**config.mk**
```make
export PLATFORM = asap7
export DESIGN_NAME = reduce_combine_flat
export DESIGN_NICKNAME = d
export VERILOG_FILES = /design/src/rtl/reduce_pkg.sv /design/src/rtl/reduce_combine_if.sv /design/src/rtl/reduce_alu.sv /design/src/rtl/reduce_combine.sv /design/src/flat_wrapper.sv
export SDC_FILE = /design/constraint.sdc
export NUM_CORES = 2
export LEC_CHECK = 0
export ABC_AREA = 1
export BUFFER_PORTS_ARGS = -buffer_cell BUFx3_ASAP7_75t_R
export CELL_PAD_IN_SITES_DETAIL_PLACEMENT = 0
export CELL_PAD_IN_SITES_GLOBAL_PLACEMENT = 1
export CORE_MARGIN = 1.5
export CORE_UTILIZATION = 48
export CORNER = TC
export CTS_CLUSTER_SIZE = 24
export DETAILED_ROUTE_END_ITERATION = 10
export HOLD_SLACK_MARGIN = 2.0
export PLACE_DENSITY = 0.81
export SKIP_CTS_REPAIR_TIMING = 1
export SYNTH_ARGS = -nofsm -noshare
export SYNTH_HDL_FRONTEND = slang
export SYNTH_SLANG_ARGS = --single-unit
export TNS_END_PERCENT = 30
```
**constraint.sdc**
```tcl
# times in ps, capacitances in fF
create_clock -name clk -period 3970 [get_ports clk]
set_clock_uncertainty 5 [all_clocks]
set_input_delay 0 -clock clk [delete_from_list [all_inputs] [get_ports clk]]
set_output_delay 0 -clock clk [all_outputs]
set_load 5 [all_outputs]
```
**src/rtl/reduce_pkg.sv**
```systemverilog
// Package: reduce_pkg
// Shared definitions for the reduction datapath: network flit field positions and widths
// (also used by the reduce instruction stage), reduction op codes, the reduction table entry
// layout and a helper that assembles an outgoing flit body from a table entry.
// Ports: none (package).

package reduce_pkg;

   // Network flit layout (73 bits)
   localparam int unsigned FLIT_W    = 73;
   localparam int unsigned CHILD_W   = 3;
   localparam int unsigned PKT_W     = FLIT_W + CHILD_W;  // {children, flit}

   localparam int unsigned VALID_BIT = 72;
   localparam int unsigned DST_LO    = 63;
   localparam int unsigned DST_W     = 9;
   localparam int unsigned SRC_LO    = 54;
   localparam int unsigned SRC_W     = 9;
   localparam int unsigned CTX_LO    = 46;
   localparam int unsigned CTX_W     = 8;
   localparam int unsigned TAG_LO    = 38;
   localparam int unsigned TAG_W     = 8;
   localparam int unsigned ALG_LO    = 36;
   localparam int unsigned ALG_W     = 2;
   localparam int unsigned OP_LO     = 32;
   localparam int unsigned OP_W      = 4;
   localparam int unsigned PAY_LO    = 0;
   localparam int unsigned PAY_W     = 32;

   // Reduction key is {contextId, tag}, contiguous in the flit starting at TAG_LO
   localparam int unsigned KEY_W     = CTX_W + TAG_W;
   localparam int unsigned REM_W     = 4;

   // Reduction op codes
   localparam logic [OP_W-1:0] OP_SUM  = 4'd0;
   localparam logic [OP_W-1:0] OP_MAX  = 4'd1;
   localparam logic [OP_W-1:0] OP_MIN  = 4'd2;
   localparam logic [OP_W-1:0] OP_AND  = 4'd3;
   localparam logic [OP_W-1:0] OP_OR   = 4'd4;
   localparam logic [OP_W-1:0] OP_XOR  = 4'd5;
   localparam logic [OP_W-1:0] OP_PROD = 4'd6;

   // One reduction table slot
   typedef struct packed {
      logic              busy;
      logic              done;
      logic [KEY_W-1:0]  key;
      logic [OP_W-1:0]   op;
      logic [ALG_W-1:0]  alg;
      logic [DST_W-1:0]  dst;
      logic [PAY_W-1:0]  payload;
      logic [REM_W-1:0]  remaining;
   } entry_t;

   // Flit body without the valid bit: {dst, src, ctx, tag, algtype, op, payload}
   function automatic logic [FLIT_W-2:0] flit_body(input entry_t e, input logic [SRC_W-1:0] src);
      return {e.dst, src, e.key, e.alg, e.op, e.payload};
   endfunction

endpackage

```
**src/rtl/reduce_combine_if.sv**
```systemverilog
// Interface: reduce_combine_if
// Bundles the reduce_combine data path: input flit handshake, output flit handshake and the
// sticky op-mismatch flag.
//   packetIn  [75:0] {children, flit} from the reduce instruction stage
//   in_valid / in_ready   input handshake
//   packetOut [72:0] reduced flit, bit 72 mirrors out_valid
//   out_valid / out_ready output handshake
//   err_op    sticky op mismatch
// Modports: master = producer/consumer side (testbench, neighbours), slave = reduce_combine.

interface reduce_combine_if;
   import reduce_pkg::*;

   logic [PKT_W-1:0]  packetIn;
   logic              in_valid;
   logic              in_ready;
   logic [FLIT_W-1:0] packetOut;
   logic              out_valid;
   logic              out_ready;
   logic              err_op;

   modport master (
      output packetIn,
      output in_valid,
      input  in_ready,
      input  packetOut,
      input  out_valid,
      output out_ready,
      input  err_op
   );

   modport slave (
      input  packetIn,
      input  in_valid,
      output in_ready,
      output packetOut,
      output out_valid,
      input  out_ready,
      output err_op
   );

endinterface

```
**src/rtl/reduce_alu.sv**
```systemverilog
// Module: reduce_alu
// Combinational reduction operator: result = op(a, b) on 32-bit operands.
//   op     [3:0]  reduction op code (OP_SUM..OP_PROD); unknown codes return a unchanged
//   a      [31:0] accumulated value
//   b      [31:0] new contribution
//   result [31:0] combined value

module reduce_alu
   import reduce_pkg::*;
(
   input  logic [OP_W-1:0]  op,
   input  logic [PAY_W-1:0] a,
   input  logic [PAY_W-1:0] b,
   output logic [PAY_W-1:0] result
);

   logic a_gt_b;
   assign a_gt_b = $signed(a) > $signed(b);

   always_comb begin
      result = a;
      case (op)
         OP_SUM:  result = a + b;
         OP_MAX:  result = a_gt_b ? a : b;
         OP_MIN:  result = a_gt_b ? b : a;
         OP_AND:  result = a & b;
         OP_OR:   result = a | b;
         OP_XOR:  result = a ^ b;
         OP_PROD: result = a * b;  // low 32 bits of the product
         default: result = a;
      endcase
   end

endmodule

```
**src/rtl/reduce_combine.sv**
```systemverilog
// Module: reduce_combine
// Combines same-reduction contributions coming from the reduce instruction stage. Each flit is
// matched by {contextId, tag} against a small reduction table; the entry's op folds the payload
// in. Once children+1 contributions have arrived the entry is done and is emitted as a single
// network flit toward its dst, carrying this node's coordinates as src.
//   clk  clock
//   rst  synchronous active-low reset (0 = reset)
//   bus  reduce_combine_if.slave: packetIn/in_valid/in_ready, packetOut/out_valid/out_ready,
//        err_op (sticky: a contribution arrived with an op different from its entry's op)

module reduce_combine
   import reduce_pkg::*;
#(
   parameter int unsigned FlitWidth     = FLIT_W,
   parameter int unsigned ChildrenWidth = CHILD_W,
   parameter int unsigned TableSize     = 4,
   // Own coordinates (rank_z, rank_y, rank_x), written into src of every emitted flit
   parameter logic [2:0]  RankZ         = 3'b0,
   parameter logic [2:0]  RankY         = 3'b0,
   parameter logic [2:0]  RankX         = 3'b0
) (
   input  logic           clk,
   input  logic           rst,
   reduce_combine_if.slave bus
);

   localparam int unsigned IdxW = (TableSize > 1) ? $clog2(TableSize) : 1;

   // ---------------------------------------------------------------------------------------
   // Input field extraction
   // ---------------------------------------------------------------------------------------
   logic [ChildrenWidth-1:0] in_children;
   logic [FlitWidth-1:0]     in_flit;
   logic [KEY_W-1:0]         in_key;
   logic [OP_W-1:0]          in_op;
   logic [ALG_W-1:0]         in_alg;
   logic [DST_W-1:0]         in_dst;
   logic [PAY_W-1:0]         in_payload;

   assign in_children = bus.packetIn[FlitWidth +: ChildrenWidth];
   assign in_flit     = bus.packetIn[FlitWidth-1:0];
   assign in_key      = in_flit[TAG_LO +: KEY_W];
   assign in_op       = in_flit[OP_LO +: OP_W];
   assign in_alg      = in_flit[ALG_LO +: ALG_W];
   assign in_dst      = in_flit[DST_LO +: DST_W];
   assign in_payload  = in_flit[PAY_LO +: PAY_W];

   // The incoming valid bit and src are replaced on emission
   logic unused_in_bits;
   assign unused_in_bits = ^{in_flit[VALID_BIT], in_flit[SRC_LO +: SRC_W]};

   // ---------------------------------------------------------------------------------------
   // State
   // ---------------------------------------------------------------------------------------
   entry_t              tbl_q [TableSize];
   entry_t              tbl_d [TableSize];
   logic                out_valid_q, out_valid_d;
   logic [FlitWidth-2:0] out_body_q, out_body_d;
   logic                err_q, err_d;

   // ---------------------------------------------------------------------------------------
   // Parallel key compare and priority encoders (lowest index wins)
   // ---------------------------------------------------------------------------------------
   logic            hit;
   logic [IdxW-1:0] hit_idx;
   logic            free_any;
   logic [IdxW-1:0] free_idx;
   logic            done_any;
   logic [IdxW-1:0] done_idx;

   always_comb begin
      hit      = 1'b0;
      hit_idx  = '0;
      free_any = 1'b0;
      free_idx = '0;
      done_any = 1'b0;
      done_idx = '0;
      // Descending scan so the lowest matching index is the last one written
      for (int i = int'(TableSize) - 1; i >= 0; i--) begin
         // Done entries are excluded: a key reused after completion starts a new entry
         if (tbl_q[i].busy && !tbl_q[i].done && (tbl_q[i].key == in_key)) begin
            hit     = 1'b1;
            hit_idx = IdxW'(i);
         end
         if (!tbl_q[i].busy) begin
            free_any = 1'b1;
            free_idx = IdxW'(i);
         end
         if (tbl_q[i].busy && tbl_q[i].done) begin
            done_any = 1'b1;
            done_idx = IdxW'(i);
         end
      end
   end

   // ---------------------------------------------------------------------------------------
   // Combine datapath: the entry's op is authoritative
   // ---------------------------------------------------------------------------------------
   logic [OP_W-1:0]  alu_op;
   logic [PAY_W-1:0] alu_a;
   logic [PAY_W-1:0] alu_result;

   assign alu_op = tbl_q[hit_idx].op;
   assign alu_a  = tbl_q[hit_idx].payload;

   reduce_alu u_alu (
      .op     (alu_op),
      .a      (alu_a),
      .b      (in_payload),
      .result (alu_result)
   );

   // ---------------------------------------------------------------------------------------
   // Handshakes
   // ---------------------------------------------------------------------------------------
   logic in_ready;
   logic accept;
   logic out_fire;
   logic emit;

   // Free slots come from registered state, so a slot freed this cycle is only
   // allocatable after the next edge.
   assign in_ready = rst && (hit || free_any);
   assign accept   = bus.in_valid && in_ready;
   assign out_fire = out_valid_q && bus.out_ready;
   assign emit     = done_any && (!out_valid_q || bus.out_ready);

   // ---------------------------------------------------------------------------------------
   // Next state
   // ---------------------------------------------------------------------------------------
   always_comb begin
      tbl_d       = tbl_q;
      out_valid_d = out_valid_q;
      out_body_d  = out_body_q;
      err_d       = err_q;

      // Emission and free. A done entry can never be the hit or the free slot, so the
      // accept path below never touches done_idx.
      if (emit) begin
         out_valid_d     = 1'b1;
         out_body_d      = flit_body(tbl_q[done_idx], {RankZ, RankY, RankX});
         tbl_d[done_idx] = '0;
      end else if (out_fire) begin
         out_valid_d = 1'b0;
      end

      if (accept) begin
         if (hit) begin
            tbl_d[hit_idx].payload   = alu_result;
            tbl_d[hit_idx].remaining = tbl_q[hit_idx].remaining - REM_W'(1);
            tbl_d[hit_idx].done      = (tbl_q[hit_idx].remaining == REM_W'(1));
            if (in_op != tbl_q[hit_idx].op) begin
               err_d = 1'b1;
            end
         end else begin
            tbl_d[free_idx] = '{
               busy:      1'b1,
               done:      (in_children == '0),
               key:       in_key,
               op:        in_op,
               alg:       in_alg,
               dst:       in_dst,
               payload:   in_payload,
               remaining: REM_W'(in_children)
            };
         end
      end
   end

   always_ff @(posedge clk) begin
      if (!rst) begin
         for (int i = 0; i < int'(TableSize); i++) begin
            tbl_q[i] <= '0;
         end
         out_valid_q <= 1'b0;
         out_body_q  <= '0;
         err_q       <= 1'b0;
      end else begin
         tbl_q       <= tbl_d;
         out_valid_q <= out_valid_d;
         out_body_q  <= out_body_d;
         err_q       <= err_d;
      end
   end

   // ---------------------------------------------------------------------------------------
   // Outputs
   // ---------------------------------------------------------------------------------------
   assign bus.in_ready  = in_ready;
   assign bus.out_valid = out_valid_q;
   assign bus.packetOut = {out_valid_q, out_body_q};
   assign bus.err_op    = err_q;

endmodule
```
**src/flat_wrapper.sv**
```systemverilog
// flat-port wrapper written by rule: the top's interface ports become plain ports
module reduce_combine_flat import reduce_pkg::*;
#(
   parameter int unsigned FlitWidth     = FLIT_W,
   parameter int unsigned ChildrenWidth = CHILD_W,
   parameter int unsigned TableSize     = 4,
                                                                                      
   parameter logic [2:0]  RankZ         = 3'b0,
   parameter logic [2:0]  RankY         = 3'b0,
   parameter logic [2:0]  RankX         = 3'b0
)
  (clk, rst, bus_packetIn, bus_in_valid, bus_in_ready, bus_packetOut, bus_out_valid, bus_out_ready, bus_err_op);
  reduce_combine_if bus_i ();
  input  logic clk;
  input  logic rst;
  input wire logic [$bits(bus_i.packetIn)-1:0] bus_packetIn;
  input wire logic [$bits(bus_i.in_valid)-1:0] bus_in_valid;
  output wire logic [$bits(bus_i.in_ready)-1:0] bus_in_ready;
  output wire logic [$bits(bus_i.packetOut)-1:0] bus_packetOut;
  output wire logic [$bits(bus_i.out_valid)-1:0] bus_out_valid;
  input wire logic [$bits(bus_i.out_ready)-1:0] bus_out_ready;
  output wire logic [$bits(bus_i.err_op)-1:0] bus_err_op;
  assign bus_i.packetIn = bus_packetIn;
  assign bus_i.in_valid = bus_in_valid;
  assign bus_in_ready = bus_i.in_ready;
  assign bus_packetOut = bus_i.packetOut;
  assign bus_out_valid = bus_i.out_valid;
  assign bus_i.out_ready = bus_out_ready;
  assign bus_err_op = bus_i.err_op;
  reduce_combine #(.FlitWidth(FlitWidth), .ChildrenWidth(ChildrenWidth), .TableSize(TableSize), .RankZ(RankZ), .RankY(RankY), .RankX(RankX)) u_core (.clk(clk), .rst(rst), .bus(bus_i));
endmodule
```
After elaboration in Yosys (flattened, before gate mapping)
Index checks and enable logic that the tools add are counted.
Widths: inputs -> output; s select.

storage, ports and cells
  register bits = 341
  input port bits = 80
  output and inout port bits = 76
  logic and storage cells = 147

cells by class
  add/sub/neg operators = 2
  multipliers = 1
  order comparisons = 7
  equal/unequal tests = 12
  muxes and demuxes = 52
  bitwise operators = 8
  reductions and logical operators = 30

operator list
  kind                count
  $bwmux 276          4
  $mux 276            3
  $demux 69 s2        5
  $and 276x276->276   1
  $bmux 69 s2         2
  $not 276->276       1
  $pmux 32 s7         1
  $mux 69             2
  $mux 67             2
  $mux 51             2
  $mux 68             1
  $eq 16x16->1        4
  $mux 32             2
  $mux 36             1
  $add 32x32->32      1
  $and 32x32->32      1
  $gt 32x32->1        1
  $mul 32x32->32      1
  $or 32x32->32       1
  $xor 32x32->32      1
  $mux 2              12
  $logic_and 1x1->1   19
  $mux 1              14
  $eq 4x3->1 const B  3
  14 further kinds    27

Depth between registers and ports, before layout
  depth in word-level cells = 19
  mapped depth = 54
  gate-level depth less buffers = 49

By module
From an unflattened synthesis, not the netlist that was laid out.

second synthesis, totals
  cells, all modules = 6,262
  area, all modules = 678.786 µm²

modules (own cells, without submodules)
  module          times used  cells an instance  area an instance (µm²)
  reduce_combine  1           3,187              372.884
  reduce_alu      1           3,075              305.903

Least setup slack after synthesis
Ideal clock, no wire load.

  path kind = register -> register
  start = register u_core.tbl_q[136] (netlist bit)
  end = register u_core.tbl_q[173] (netlist bit)
  setup time = 20.8 ps
  arrival = 1,382.5 ps
  setup slack = 2,561.7 ps
  stages on the path, launching flop included = 48
  clock period less this slack = 1,408.3 ps
  path through = DFFHQNx1 -> INVx1 -> NOR2x2 -> INVx1 -> NOR2x1 -> NAND3x1 -> NOR3x2 -> INVx4 -> NAND2x2 -> INVx3 -> OAI21x1 -> BUFx6f -> AO21x1 -> AO21x1 -> NAND2x1 -> BUFx3 -> BUFx2 -> BUFx2 -> (+12 left out) -> OR3x1 -> AND4x1 -> AOI211x1 -> OR3x1 -> AOI21x1 -> AO21x1 -> AO21x1 -> AND3x1 -> OR3x1 -> AOI21x1 -> NOR2x1 -> AO21x1 -> AO21x1 -> XOR2x2 -> AOI21x1 -> AOI21x1 -> AOI21x1 -> OAI21x1

between the ends
  word-level cells in the longest chain between the ends = 18
  elaborated cells between the ends (all ways) = 62
  those cells by class = add/sub: 1; mul: 1; order compare: 5; eq/ne: 6; mux: 31; bitwise: 7; reduce/logical: 11

RTL lines
  item                                                                     line                   text
  start: declaration                                                       reduce_combine.sv:55   entry_t tbl_q [TableSize];
  start signal: assignment                                                 reduce_combine.sv:179  tbl_q <= tbl_d;
  parallel branches: the longest is 17 deep, another holds $mul 32x32->32  n/a
  $mux 276 (*)                                                             reduce_combine.sv:147  if (accept) begin

Mark *: on every way between the ends. The select of a mux whose other input is x is not followed.
A chain may end at the register's enable or synchronous reset.

Worst setup path in the final report
  start = register u_core.tbl_q[206] (netlist bit)
  end = register u_core.tbl_q[104] (netlist bit)

between the ends
  word-level cells in the longest chain between the ends = 16
  elaborated cells between the ends (all ways) = 67
  those cells by class = add/sub: 1; mul: 1; order compare: 7; eq/ne: 6; mux: 33; bitwise: 8; reduce/logical: 11

RTL lines
  item                                                                     line
  parallel branches: the longest is 15 deep, another holds $mul 32x32->32  n/a
  $mux 276 (*)                                                             reduce_combine.sv:147

Marks and branches as above.

==> impl_results.md <==
- Lkg Pwr: 688 nW
- Syn Std Cell Area: 687 sq um
- Nets: 6838
- Yosys warnings: 1
- Drt first pass iters: 4
- Max_slew headroom: 16.2%
- Main flop type after synthesis: DFFHQNx1
- Die H: 40.8 microns
- CP Launch Type: register
- Setup violators final: 0
- DRC viols: 0
- Seq/Total Area, Yosys: 14.5%
- Sequential cell area: 99.4 sq um
- Routed wl M3: 10400 microns
- Fillers: 7933
- Highest-count cells in the layout ignoring fill and taps: INVx1, AO21x1, NOR2x1
- RSZ-0062 raised after global routing: no
- Design Area, Final: 703 sq um
- Multi-input logic area: 499 sq um
- Fin crit share: 44.4%
- Hpwl dp: 14600 microns
- Crit path buf inv count: 5
- Highest-delay cell along the critical path: DFFHQNx1
- Final Max Tran Viols: 0
- Area added between synthesis and finish: 2.35%
- # port buffers: 136
- Synth Register Bits: 341
- Clock root buffer: BUFx8
- Drt wl/cell: 3.26 microns
- DP Cell Count: 6487
- Worst-path clk slew: 18 ps
- Final wirelength: 21900 microns
- CP Capture Type: register
- Core Rows: 139
- Largest stage delay, worst path: 144 ps
- Delay-heaviest family, CP: simple AND/OR/NAND/NOR gates
- N_diodes: 0
- Clock Path Buffers: 3
- Overflow after GRT: 0
- Final cell count without fillers: 6725
- Status: finished clean
- Cell count after synthesis: 6388
- Ports: 156
- Min Hold Slack: 3.87 ps
- CTS buffer count: 21
- Setup Total Neg Slack: 0 ps
- Commonest non-fill, non-tap cell in the layout: INVx1
- Path type of the worst min-delay path: primary input to register
- Ys async rst share: 0%
- First-pass GRT wire length: 30700 microns
- Clk sink count: 341
- Tot GR Track Use: 15.0%
- Mean Syn Cell Area: 0.107 sq um
- Critical path arrival: 1835 ps
- Critical Path RT: 4044 ps
- Maximum VDD drop: 0.000505 V
- Post-DP Area: 678 sq um
- Netlist cell types: 52
- Crit path kind: register to register
- Gp weighted congestion: 0.636
- TritonCTS clock tree: done
- Number of global-route vias before repair: 49.7k
- Share of layout cells above drive strength 1: 27.7%
- Detail Route Antenna Nets: 0
- Fmax: 568 MHz
- Via count: 57.4k
- DRT iter0 DRCs: 1193
- Max Cap Viol: 0
- Skew-Pair Late Insertion Delay: 99 ps
- Largest net degree at the start of global routing: 136
- Minimum clock period: 1761 ps
- DIE AREA: 1670 sq um
- Core box area: 1420 sq um
- Initial Util: 48.4%
- Routed vias/inst: 8.53
- Wl on M2: 7100 microns
- Worst-Margin Slew: 268 ps
- WL M4: 3570 microns
- CP Max Fanout: 39
- # H-tree levels: 1
- Cell Pwr Density: 629 nW/um^2
- Die X: 40.8 microns
- Final Hold Fails: 0
==> routing by layer <==
metal | GRT usage, % | vias up | share of wire [%]
M6 | 0 | 2 | 0.032
M4 | 5.15 | 536 | 16
M5 | 3.41 | 10 | 3.7
M3 | 30.1 | 5152 | 47
M2 | 34.6 | 32200 | 32
M1 | - | 19500 | -
M7 | 0.0532 | - | 0.037
==> synthesized netlist by cell type, types with 227 or more instances <==
master / instances / area [sq um]
AOI21x1: 244 / 28.5
OA21x2: 306 / 31.2
XOR2x2: 227 / 36.4
AO21x1: 616 / 53.9
NOR2x1: 557 / 48.7
BUFx2: 392 / 28.6
FAx1: 396 / 80.8
AND2x2: 359 / 31.4
DFFHQNx1: 341 / 99.4
OA211x2: 274 / 32.0
INVx1: 1130 / 49.4
OR3x1: 232 / 20.3
NAND2x1: 538 / 47.1
==> kinds of logic (layout without fill, tap and decap cells) <==
group	Yosys count	in the layout	synth area share, %
AOI/OAI and AO/OA	1806	1806	28.1
xor gates and xnor gates	288	288	6.75
adders and majority gates	410	410	12.0
buffers and inverters	1609	1590	12.9
DFF	341	341	14.5
other	1	9	0.00637
and+or+nand+nor	1933	1933	25.7
==> cell type report <==
type,count,share of cell area (%)
Tie cell,9,0.0560
Timing Repair Buffer,409,4.80
Tap cell,348,1.44
Sequential cell,341,14.2
Clock inverter,3,0.0519
Multi-Input combinational cell,4437,71.0
Inverter,1143,7.18
Clock buffer,35,1.36
==> where the power goes <==
| group | internal, mW | switching (mW) |
|---|---|---|
| Clock | 0.0510 | 0.0411 |
| Combinational | 0.100 | 0.141 |
| Sequential | 0.105 | 0.00254 |
==> registers in the layout, indices dropped and copies added (netlist names) <==
| name | flops |
|---|---|
| u_core.tbl_q | 276 |
| u_core.bus.out_valid | 1 |
| u_core.out_body_q | 63 |
| u_core.bus.err_op | 1 |
==> worst paths after layout <==
check / start / endpoint / slack [ps] / cells past startpoint
worst max-delay path: u_core.tbl_q[206] / u_core.tbl_q[104] / 2209 / 41
worst min-delay path: bus_packetIn[17] / u_core.tbl_q[90] / 4 / 6
worst max register to register: u_core.tbl_q[206] / u_core.tbl_q[104] / 2209 / 41
worst min register to register: u_core.tbl_q[93] / u_core.tbl_q[93] / 61 / 2
==> through the flow <==
| stage | total power, mW | setup slack, ps | util [%] |
|---|---|---|---|
| 2_1_floorplan | 0.323 | 2562 | - |
| 3_3_place_gp | 0.347 | 2242 | 47.8 |
| 3_5_place_dp | 0.349 | 2230 | 47.8 |
| 4_1_cts | 0.437 | 2232 | 48.5 |
| 5_1_grt | 0.454 | 2163 | 49.5 |
| 6_report | 0.442 | 2209 | 49.5 |
==> worst register-to-register path: cells and delay by family, from the launching register on <==
kind / cells / stage delay, ps
compound gates: 12 / 311
xor+xnor: 3 / 125
fa+ha+maj: 5 / 395
buf+inv: 5 / 233
flops: 1 / 144
simple gates: 16 / 533
No activity file was read; power rests on OpenSTA's default activity.
